File: src/rtl/vm_pkg.sv
// Shared definitions for the vending-machine change path.
// Contents: coin denominations, the COIN_SEL encoding (shared with the coin
// adder), the change_dispenser FSM state type, and a helper that maps a
// COIN_SEL code to its face value.
package vm_pkg;

  localparam int unsigned DENOM_1  = 1;
  localparam int unsigned DENOM_2  = 2;
  localparam int unsigned DENOM_10 = 10;
  localparam int unsigned DENOM_20 = 20;

  localparam logic [1:0] SEL_1  = 2'b00;
  localparam logic [1:0] SEL_2  = 2'b01;
  localparam logic [1:0] SEL_10 = 2'b10;
  localparam logic [1:0] SEL_20 = 2'b11;

  typedef enum logic [1:0] {
    IDLE   = 2'd0,
    SELECT = 2'd1,
    ISSUE  = 2'd2,
    FIN    = 2'd3
  } disp_state_e;

  function automatic logic [4:0] coin_value(input logic [1:0] sel);
    case (sel)
      SEL_1:   coin_value = 5'(DENOM_1);
      SEL_2:   coin_value = 5'(DENOM_2);
      SEL_10:  coin_value = 5'(DENOM_10);
      default: coin_value = 5'(DENOM_20);
    endcase
  endfunction

endpackage

File: src/rtl/coin_picker.sv
// Greedy coin choice (combinational).
// Picks the largest denomination that does not exceed the amount still owed
// and whose availability bit is set.
// Ports:
//   remain  in  WIDTH  amount still owed
//   avail   in  4      availability mask, bit index = COIN_SEL code
//   found   out 1      a qualifying denomination exists
//   sel     out 2      COIN_SEL code of the chosen denomination
module coin_picker
  import vm_pkg::*;
#(
  parameter int WIDTH = 7
) (
  input  logic [WIDTH-1:0] remain,
  input  logic [3:0]       avail,
  output logic             found,
  output logic [1:0]       sel
);

  int unsigned amt;

  always_comb begin
    amt   = int'(remain);
    found = 1'b0;
    sel   = SEL_1;
    if (avail[SEL_20] && amt >= DENOM_20) begin
      found = 1'b1;
      sel   = SEL_20;
    end else if (avail[SEL_10] && amt >= DENOM_10) begin
      found = 1'b1;
      sel   = SEL_10;
    end else if (avail[SEL_2] && amt >= DENOM_2) begin
      found = 1'b1;
      sel   = SEL_2;
    end else if (avail[SEL_1] && amt >= DENOM_1) begin
      found = 1'b1;
      sel   = SEL_1;
    end
  end

endmodule

File: src/rtl/change_dispenser.sv
// Change dispenser: pays out a latched change amount one coin at a time to
// the hopper, largest denomination first (20, 10, 2, 1), each coin through a
// COIN_VALID/COIN_ACK handshake.
// Optional feature macro: CHANGE_INV_EN (per-denomination inventory; adds
// INV_LD and INV_CNT0..3, where INV_CNTn is the count for COIN_SEL code n).
// Ports:
//   CLK, RST           clock (rising edge), synchronous active-low reset
//   START, AMOUNT      payout request (accepted in IDLE only) and amount
//   COIN_ACK           hopper has taken the current coin
//   COIN_VALID, COIN_SEL  coin request and denomination code to hopper
//   BUSY               high from START accept until DONE
//   DONE               one-cycle pulse at end of payout
//   REMAIN             amount still owed (held after DONE until next START)
//   SHORT              exact change impossible, valid with DONE
module change_dispenser
  import vm_pkg::*;
#(
  parameter int WIDTH = 7,
  parameter int INV_W = 4
) (
  input  logic             CLK,
  input  logic             RST,
  input  logic             START,
  input  logic [WIDTH-1:0] AMOUNT,
  input  logic             COIN_ACK,
`ifdef CHANGE_INV_EN
  input  logic             INV_LD,
  input  logic [INV_W-1:0] INV_CNT0,
  input  logic [INV_W-1:0] INV_CNT1,
  input  logic [INV_W-1:0] INV_CNT2,
  input  logic [INV_W-1:0] INV_CNT3,
`endif
  output logic             COIN_VALID,
  output logic [1:0]       COIN_SEL,
  output logic             BUSY,
  output logic             DONE,
  output logic [WIDTH-1:0] REMAIN,
  output logic             SHORT
);

  disp_state_e state;
  logic [3:0]  avail;
  logic        pick_found;
  logic [1:0]  pick_sel;

`ifdef CHANGE_INV_EN
  logic [INV_W-1:0] inv_cnt [4];
  logic             short_q;

  always_comb begin
    for (int i = 0; i < 4; i++) avail[i] = (inv_cnt[i] != '0);
  end
  assign SHORT = short_q;
`else
  // Unlimited supply: every denomination is always available.
  assign avail = (INV_W > 0) ? 4'hF : 4'h0;
  assign SHORT = 1'b0;
`endif

  coin_picker #(.WIDTH(WIDTH)) u_picker (
    .remain (REMAIN),
    .avail  (avail),
    .found  (pick_found),
    .sel    (pick_sel)
  );

  always_ff @(posedge CLK) begin
    if (!RST) begin
      state      <= IDLE;
      COIN_VALID <= 1'b0;
      COIN_SEL   <= SEL_1;
      BUSY       <= 1'b0;
      DONE       <= 1'b0;
      REMAIN     <= '0;
`ifdef CHANGE_INV_EN
      short_q    <= 1'b0;
      for (int i = 0; i < 4; i++) inv_cnt[i] <= '0;
`endif
    end else begin
      DONE <= 1'b0;
      case (state)
        IDLE: begin
          if (START) begin
            REMAIN <= AMOUNT;
            BUSY   <= 1'b1;
            state  <= SELECT;
          end
`ifdef CHANGE_INV_EN
          if (INV_LD) begin
            inv_cnt[0] <= INV_CNT0;
            inv_cnt[1] <= INV_CNT1;
            inv_cnt[2] <= INV_CNT2;
            inv_cnt[3] <= INV_CNT3;
          end
`endif
        end
        SELECT: begin
          if (pick_found) begin
            COIN_SEL   <= pick_sel;
            COIN_VALID <= 1'b1;
            state      <= ISSUE;
          end else begin
            state <= FIN;
          end
        end
        ISSUE: begin
          // COIN_VALID is always high here, so ACK outside ISSUE is ignored.
          if (COIN_ACK) begin
            // Picker guarantees the coin value never exceeds REMAIN.
            REMAIN     <= REMAIN - WIDTH'(coin_value(COIN_SEL));
            COIN_VALID <= 1'b0;
            state      <= SELECT;
`ifdef CHANGE_INV_EN
            inv_cnt[COIN_SEL] <= inv_cnt[COIN_SEL] - 1'b1;
`endif
          end
        end
        FIN: begin
          DONE  <= 1'b1;
          BUSY  <= 1'b0;
`ifdef CHANGE_INV_EN
          short_q <= (REMAIN != '0);
`endif
          state <= IDLE;
        end
        default: state <= IDLE;
      endcase
    end
  end

endmodule

File: config.mk
export PLATFORM = asap7
export DESIGN_NAME = change_dispenser
export DESIGN_NICKNAME = d
export VERILOG_FILES = /design/src/rtl/vm_pkg.sv /design/src/rtl/coin_picker.sv /design/src/rtl/change_dispenser.sv
export SDC_FILE = /design/constraint.sdc
export NUM_CORES = 1
export LEC_CHECK = 0
export ABC_AREA = 1
export BUFFER_PORTS_ARGS = -buffer_cell BUFx2_ASAP7_75t_R
export CAP_MARGIN = 20
export CORE_ASPECT_RATIO = 0.7
export CORE_MARGIN = 1.2
export CORE_UTILIZATION = 56
export CORNER = BC
export CTS_CLUSTER_DIAMETER = 8
export DETAILED_ROUTE_END_ITERATION = 7
export GPL_TIMING_DRIVEN = 1
export PLACE_DENSITY = 0.79
export SLEW_MARGIN = 10
export SYNTH_ARGS = -nofsm -noshare
export SYNTH_HDL_FRONTEND = slang
export SYNTH_SLANG_ARGS = --single-unit
File: constraint.sdc
# times in ps, capacitances in fF
create_clock -name CLK -period 350 [get_ports CLK]
set_input_delay 35 -clock CLK [delete_from_list [all_inputs] [get_ports CLK]]
set_output_delay 35 -clock CLK [all_outputs]
set_load 0.5 [all_outputs]
==> summary.txt, run 1 <==
Status
  • Outcome: finished clean

Synthesis
  • Post-synthesis cell type count: 27
  • Syn Inst Count: 129
  • Cell area after synthesis: roughly 15 µm²
  • Synth top area cells: DFFHQNx1, OA21x2, OAI21x1
  • Largest area contributor in the netlist: DFFHQNx1
  • Avg Inst Size Synth: 0.118 µm²
  • Async set-reset flop share out of synthesis: 0%
  • Synth Flop Type: DFFHQNx1
  • Post-Synthesis Net Count: 141
  • Area share of the largest cell type after synthesis: 26.8%
  • Post-synthesis sequential area ratio: a little over a quarter
  • FF+latch count, synth: 14
  • Ys Warns: 1

Placed design
  • IO buf count: 22
  • Placed Cells: 175
  • GPL Wtd Cong: about 0.48
  • DP HPWL: 243 µm

Timing
  • Endpoints failing hold: 0
  • Final Slew Violations: 0
  • Final setup TNS: 0 ps
  • RSZ-0062 raised after global routing: no
  • Setup Skew: 1.72 ps
  • Final period util: 66.2%
  • Max frequency: 4.32 GHz
  • Final setup viols: 0
  • Slew HR: between 70 and 80%
  • Worst Tran Pin Value: roughly 74 ps
  • Min Tclk post-route: 232 ps

Clock tree
  • Worst-path clk slew: ~18 ps
  • Latest clock arrival within the worst-skew pair: 31 ps
  • Sink Count: 14
  • Post-CTS Setup Inserts: 0
  • Cts bufs inserted: 3
  • CTS tree: done
  • Cts repair resizes: 0
  • Clock Tree Root: BUFx2
  • Clock Path Buffers: 2
  • H-tree depth: 1
  • Hold Buf Count CTS: 0

Global routing
  • First-pass GRT wire length: 490 µm
  • GR Layer Usage M4: 2.75%
  • Global route total overflow: 0
  • M2 global-route usage: ~14%
  • Top Usage Layer GRT: M2
  • Total GRT Usage: 6.71%
  • Number of global-route vias before repair: 1082
  • M3 GRT Util: between 10% and 20%
  • Largest net degree at the start of global routing: 11

Worst setup path
  • Setup CP Type: reg -> reg
  • CP peak stage delay: 66 ps
  • Reg2reg end: REMAIN[6]
  • Reg-to-Reg Start: COIN_SEL[0]
  • WP data arrival: 254 ps
  • Buffers plus inverters on the worst setup path: 1
  • CP Capture Type: register
  • Crit path max fanout: 7
  • Worst Setup Start Kind: register
  • R2r setup slk: 118 ps
  • Crit-path leading delay family: flip-flops
  • CP max stage cell: DFFHQNx1
  • Setup crit start: COIN_SEL[0]
  • Required time of the critical path: 372 ps
  • Critical Path Sink: REMAIN[6]
  • R2R depth: 10
  • CP dominant cell by count: OAI21x1
  • Critical path depth: 10
  • Cell Chain, Critical Path: NOR2x2 > INVx2 > NAND2x2 > FAx1 > AOI21x1 > OAI21x1 > OAI21x1 > XOR2x1 > OAI21x1 > AOI21x1

Die
  • Die area: 58.4 µm²
  • Die X: approximately 8.6 µm
  • Initial Util: 61.1%
  • Core Area: 24.9 µm²
  • IO Pins: 24
  • Row count: 15
  • Die Y-Extent: 6.76 µm

Power and ir drop
  • PD cells: approximately 15000 nW/µm²
  • Gate power share: between 50 and 60%
  • Seq pwr share: 34.8%
  • Sw Share: 41.7%
  • Internal cell power: 150 µW
  • Switching power: 107 µW
  • Clock group share of total power: 12.1%
  • P_leak: 10.4 nW
  • Final Power: 257 µW
  • VDD IR-drop max: between 2 and 3 mV

Route
  • Drt total wl: 301 µm
  • DRC violations left: 0
  • 1st-iter DRT viols: 24
  • Routed length per instance: 1.69 µm
  • 1st-pass router iterations: 2
  • Antenna viol nets, final: 0
  • Vias: 1145
  • Vias per inst: 6.43

Job
  • Max-Cap Viols: 0

Cells and area
  • Fillcell total: 153
  • Area grow syn2layout: 13.3%
  • Commonest non-fill, non-tap cell in the layout: BUFx2
  • Final std cells w/o fill: around 180
  • Layout cell share with drive strength beyond 1: 45.3%
  • Final nets: ~160
  • Commonest cells after routing, fill and taps aside: BUFx2, DFFHQNx1, INVx1, OA21x2, OAI21x1
  • # diodes: 0

Hold path
  • Worst hold start: AMOUNT[2]
  • Worst min path class: in -> reg
-- metal layers --
layer	routed length (µm)	vias to the layer above	share of wire, %
M3	135	66	45
M4	36	14	12
M5	12	0	4.0
M2	117	615	39
M6	0	0	0
M1	-	450	-
M7	0	-	0
-- cells by family after synthesis --
kind of cell,count (synthesis),synth area share (%)
XOR/XNOR,3,3.35
other,1,0.287
flip-flops,14,26.8
buffers and inverters,29,12.2
adder cells (fa/ha/maj),1,1.34
AND/OR/NAND/NOR,36,22.7
AO/OA/AOI/OAI,45,33.3
-- area by class of cell --
type	instances	area (µm²)	share of cell area, %
Timing Repair Buffer	22	1.60	9.30
Multi-Input combinational cell	85	9.24	53.6
Clock buffer	3	0.219	1.27
Tie cell	1	0.0437	0.254
Sequential cell	14	4.08	23.7
Tap cell	30	0.875	5.07
Inverter	23	1.18	6.85
-- flip-flops by register name, indices dropped and copies added (netlist names) --
signal and flops:
COIN_SEL 2, DONE 1, BUSY 1, COIN_VALID 1, REMAIN 7, state 2
-- power groups by stage --
| stage | logic [mW] | clock network (mW) | registers, mW |
|---|---|---|---|
| 4_1_cts | 0.137 | 0.0315 | 0.0893 |
| 6_report | 0.137 | 0.0310 | 0.0895 |
| 3_3_place_gp | 0.135 | 0 | 0.0912 |
| 3_5_place_dp | 0.136 | 0 | 0.0916 |
| 2_1_floorplan | 0.132 | 0 | 0.0839 |
| 5_1_grt | 0.143 | 0.0337 | 0.0900 |
-- per-stage QoR --
| step | setup slack (ps) | utilization [%] | hold slack, ps | instance area [µm²] |
|---|---|---|---|---|
| 3_3_place_gp | 124 | 68.3 | 56.4 | 17.0 |
| 4_1_cts | 120 | 69.2 | 21.5 | 17.2 |
| 5_1_grt | 110 | 69.2 | 22.5 | 17.2 |
| 2_1_floorplan | 145 | - | 42.9 | 15.2 |
| 6_report | 118 | 69.2 | 22.3 | 17.2 |
| 3_5_place_dp | 119 | 68.3 | 57.0 | 17.0 |
-- cells in the mapped netlist, types with 2 or more instances --
cell / number
DFFHQNx1: 14
INVx1: 14
OA21x2: 14
OAI21x1: 11
AND2x2: 10
AOI21x1: 9
NAND2x1: 8
AND3x1: 6
AO21x1: 6
INVx2: 6
NOR2x1: 4
BUFx6f: 3
INVx3: 3
NAND2x2: 3
AOI221x1: 2
BUFx2: 2
NOR2x2: 2
OA211x2: 2
XOR2x1: 2
-- how the worst min path moves through the flow --
stage                end  depth (start not counted)
2_1_floorplan  REMAIN[2]                          2
3_3_place_gp   REMAIN[2]                          3
3_5_place_dp   REMAIN[2]                          3
4_1_cts        REMAIN[2]                          3
5_1_grt        REMAIN[2]                          3
6_report       REMAIN[2]                          3
-- worst min-delay path, delay by kind of cell --
kind	cells	cell delay [ps]
AOI/OAI and AO/OA	2	19
buffers and inverters	1	11
No activity file was read; power rests on OpenSTA's default activity.
==> inputs of run 2 (changes only) <==
Settings changed: ABC_AREA 1 to 0, CORE_UTILIZATION 56 to 55, PLACE_DENSITY 0.79 to 0.78.
Clock period 350 ps to 220 ps, I/O delays scaled along.
==> run 2 against run 1 <==
The run now ends with negative setup slack unresolved. Synthesized cell count fell by 0.78%. Clock-buffer cell count rose by 1. Worst hold slack got worse by 7.4 ps. Clock skew up 0.33 ps. Area after synthesis decreased by 0.39%. Sequential cell count did not move. Sequential share of layout area shrank 1.3 points. Global-route usage is 0.66 points higher. Routed wire length grew 14%. Highest routed layer unchanged. Core utilization up 3.4 points. Critical path depth fell by 2.
==> summary.txt, run 2 <==
Status
  • Outcome: complete, but fails checks (was finished clean)
  • Failing checks: negative setup slack

Synthesis
  • Avg Inst Size Synth: 0.118 µm² (about the same)
  • FF+latch count, synth: 14 (unchanged)
  • Ys Warns: 1 (unchanged)
  • Top-count cell post-synth: AO21x1
  • Syn Inst Count: 128 (was 129)
  • Post-Synthesis Net Count: 140 (was 141)
  • Post-synthesis cell type count: 27 (unchanged)
  • Synth cell count leaders: AO21x1, DFFHQNx1, INVx1 (was DFFHQNx1, INVx1, OA21x2)
  • Async set-reset flop share out of synthesis: 0% (unchanged)
  • Synth Flop Type: DFFHQNx1 (unchanged)
  • Area share of the largest cell type after synthesis: 26.9% (was 26.8%)
  • Synth top area cells: DFFHQNx1, AO21x1, XNOR2x2 (was DFFHQNx1, OA21x2, OAI21x1)
  • Largest area contributor in the netlist: DFFHQNx1 (unchanged)
  • Cell area after synthesis: 15.2 µm² (about the same)
  • Post-synthesis sequential area ratio: 26.9% (was 26.8%)

Worst setup path
  • Cell Chain, Critical Path: XNOR2x2 > FAx1 > OA21x2 > AO21x1 > AO32x1 > AOI21x1 > OR4x1 > AND5x2 (was NOR2x2 > INVx2 > NAND2x2 > FAx1 > AOI21x1 > OAI21x1 > OAI21x1 > XOR2x1 > OAI21x1 > AOI21x1)
  • WP data arrival: 248 ps (was 254 ps)
  • CP peak stage delay: 46 ps (was 66 ps)
  • Reg2reg end: REMAIN[6] (unchanged)
  • Setup CP Type: reg -> reg (unchanged)
  • CP Capture Type: register (unchanged)
  • Crit path max fanout: 3 (was 7)
  • Worst Setup Start Kind: register (unchanged)
  • Required time of the critical path: 246 ps (was 372 ps)
  • R2R depth: 8 (was 10)
  • R2r setup slk: -3 ps (was 118 ps)
  • CP max stage cell: DFFHQNx1 (unchanged)
  • Reg-to-Reg Start: COIN_SEL[1] (was COIN_SEL[0])

Global routing
  • First-pass GRT wire length: 529 µm (was 490 µm)
  • Global route total overflow: 0 (unchanged)
  • Number of global-route vias before repair: 1203 (was 1082)
  • Largest net degree at the start of global routing: 19 (was 11)
  • Total GRT Usage: 7.37% (was 6.71%)

Timing
  • Final period util: 101% (was 66.2%)
  • Min Tclk post-route: 223 ps (was 232 ps)
  • Final worst-path setup slack: -2.68 ps (was 118 ps)
  • Setup Skew: 2.06 ps (was 1.72 ps)
  • Endpoints failing hold: 0 (unchanged)
  • Final Slew Violations: 0 (unchanged)
  • Max frequency: 4.49 GHz (was 4.32 GHz)
  • Final setup viols: 3 (was 0)
  • RSZ-0062 raised after global routing: yes (was no)
  • Slew HR: 79.9% (was 77.0%)
  • Min Hold Slack: 14.9 ps (was 22.3 ps)
  • Worst Tran Pin Value: 64.5 ps (was 73.6 ps)

Route
  • Drt total wl: 343 µm (was 301 µm)
  • DRC violations left: 0 (unchanged)
  • 1st-pass router iterations: 3 (was 2)
  • Routed length per instance: 1.83 µm (was 1.69 µm)
  • Vias: 1317 (was 1145)
  • Vias per inst: 7.04 (was 6.43)
  • 1st-iter DRT viols: 17 (was 24)
  • Antenna viol nets, final: 0 (unchanged)

Hold path
  • WHS Endpoint: COIN_VALID (was REMAIN[2])
  • Worst min path class: in -> reg (unchanged)
  • Min-Delay Path Depth: 3 (unchanged)
  • Worst hold start: COIN_ACK (was AMOUNT[2])

Power and ir drop
  • Gate power share: 50.0% (was 53.1%)
  • Sw Share: 35.4% (was 41.7%)
  • Final Power: 384 µW (was 257 µW)
  • Internal cell power: 248 µW (was 150 µW)
  • Seq pwr share: 33.8% (was 34.8%)
  • VDD IR-drop max: 4.05 mV (was 2.51 mV)
  • Clock group share of total power: 16.2% (was 12.1%)
  • PD cells: 21000 nW/µm² (was 14900 nW/µm²)
  • P_leak: 11.6 nW (was 10.4 nW)
  • Switching power: 136 µW (was 107 µW)

Cells and area
  • Commonest cells after routing, fill and taps aside: BUFx2, AO21x1, DFFHQNx1, INVx1, BUFx3 (was BUFx2, DFFHQNx1, INVx1, OA21x2, OAI21x1)
  • Number of flip-flops in the largest register: 7 (unchanged)
  • # diodes: 0 (unchanged)
  • Commonest non-fill, non-tap cell in the layout: BUFx2 (unchanged)
  • Post-route design area: 18.3 µm² (was 17.2 µm²)
  • Biggest register: REMAIN (unchanged)
  • Layout cell share with drive strength beyond 1: 43.3% (was 45.3%)
  • Final std cells w/o fill: 187 (was 178)
  • Final nets: 170 (was 162)
  • Area grow syn2layout: 20.4% (was 13.3%)
  • Largest regs: REMAIN: 7 flops, COIN_SEL: 2 flops, state: 2 flops (unchanged)
  • Final design utilization: 72.6% (was 69.2%)

Clock tree
  • Latest clock arrival within the worst-skew pair: 32 ps (was 31 ps)
  • CTS tree: done (unchanged)
  • Cts bufs inserted: 3 (unchanged)
  • Worst-path clk slew: 20 ps (was 18 ps)
  • H-tree depth: 1 (unchanged)
  • Sink Count: 14 (unchanged)
  • Clock Path Buffers: 2 (unchanged)
  • Clock Tree Root: BUFx2 (unchanged)

Placed design
  • DP HPWL: 267 µm (was 243 µm)
  • Placed Cells: 181 (was 175)
  • IO buf count: 22 (unchanged)
  • GPL Wtd Cong: 0.529 (was 0.481)
  • Dpl cell area: 17.7 µm² (was 17.0 µm²)

Die
  • IO Pins: 24 (unchanged)
  • Row count: 15 (unchanged)
  • Initial Util: 60.3% (was 61.1%)
  • Die X: 8.68 µm (was 8.63 µm)
  • Die area: 58.9 µm² (was 58.4 µm²)
  • Die Y-Extent: 6.79 µm (was 6.76 µm)
  • Core Area: 25.2 µm² (was 24.9 µm²)

Job
  • Max-Cap Viols: 0 (unchanged)
==> run 2: worst max-delay path: cells and delay by family, from the launching register on <==
family / cells / cell delay (ps)
flops: 1 / 46
xor+xnor: 1 / 27
simple gates: 2 / 43
compound gates: 4 / 79
fa+ha+maj: 1 / 21
==> run 2: routing by layer <==
layer  vias up  global-route usage [%]  share of wire [%]  routed length [µm]
M1         500                       -                  -                   -
M2         691                    15.4                 35                 119
M3         104                    15.1                 47                 160
M4          22                    2.32                 13                  44
M5           0                    3.12                5.2                  18
M6           0                       0                  0                   0
M7           -                       0                  0                   0
==> run 2: cell type report <==
type,instances,area (µm²)
Multi-Input combinational cell,88,9.56
Fill cell,138,6.90
Sequential cell,14,4.08
Timing Repair Buffer,33,2.57
Tap cell,30,0.875
Inverter,17,0.787
Clock buffer,4,0.335
Tie cell,1,0.0437
==> run 2: worst max path at each step <==
stage	startpoint	end	slack, ps	depth (start not counted)
floorplan	COIN_SEL[1]	REMAIN[6]	-15	10
global placement	COIN_SEL[1]	REMAIN[6]	-6	9
detailed placement	COIN_SEL[1]	REMAIN[6]	-12	9
CTS	COIN_SEL[1]	REMAIN[6]	-1	8
global route	COIN_SEL[0]	REMAIN[6]	-8	9
finish	COIN_SEL[1]	REMAIN[6]	-3	8
==> run 2: cell families (layout without fill, tap and decap cells) <==
logic type      count (synthesis)  in the layout  share of synthesized area, %
compound gates                 43             43                          30.1
xor+xnor                        7              7                          7.50
fa+ha+maj                       1              1                          1.35
buf+inv                        25             54                          9.71
flops                          14             14                          26.9
other cells                     1              1                         0.288
simple gates                   37             37                          24.1
==> run 2: through the flow <==
stage / TNS, ps / worst slack [ps]
finish: -4.19 / -2.68
global route: -20.2 / -7.61
CTS: -1.05 / -1.05
detailed placement: -26.5 / -11.6
global placement: -10.2 / -6.18
floorplan: -29.3 / -15.0
==> run 2: power groups by stage <==
| stage | Clock [mW] | Combinational [mW] | Sequential [mW] |
|---|---|---|---|
| after floorplan | 0 | 0.158 | 0.126 |
| after global placement | 0 | 0.184 | 0.133 |
| after global routing | 0.0665 | 0.199 | 0.130 |
| after CTS | 0.0624 | 0.190 | 0.129 |
| after detailed placement | 0 | 0.186 | 0.134 |
| final | 0.0622 | 0.192 | 0.130 |
==> run 2: repair_timing <==
item,CTS,global route
gates resized for setup,0,0
pin swaps,3,4
hold buffers,0,0
hold endpoints to repair,0,0
setup endpoints to repair,3,3
setup buffers,2,0
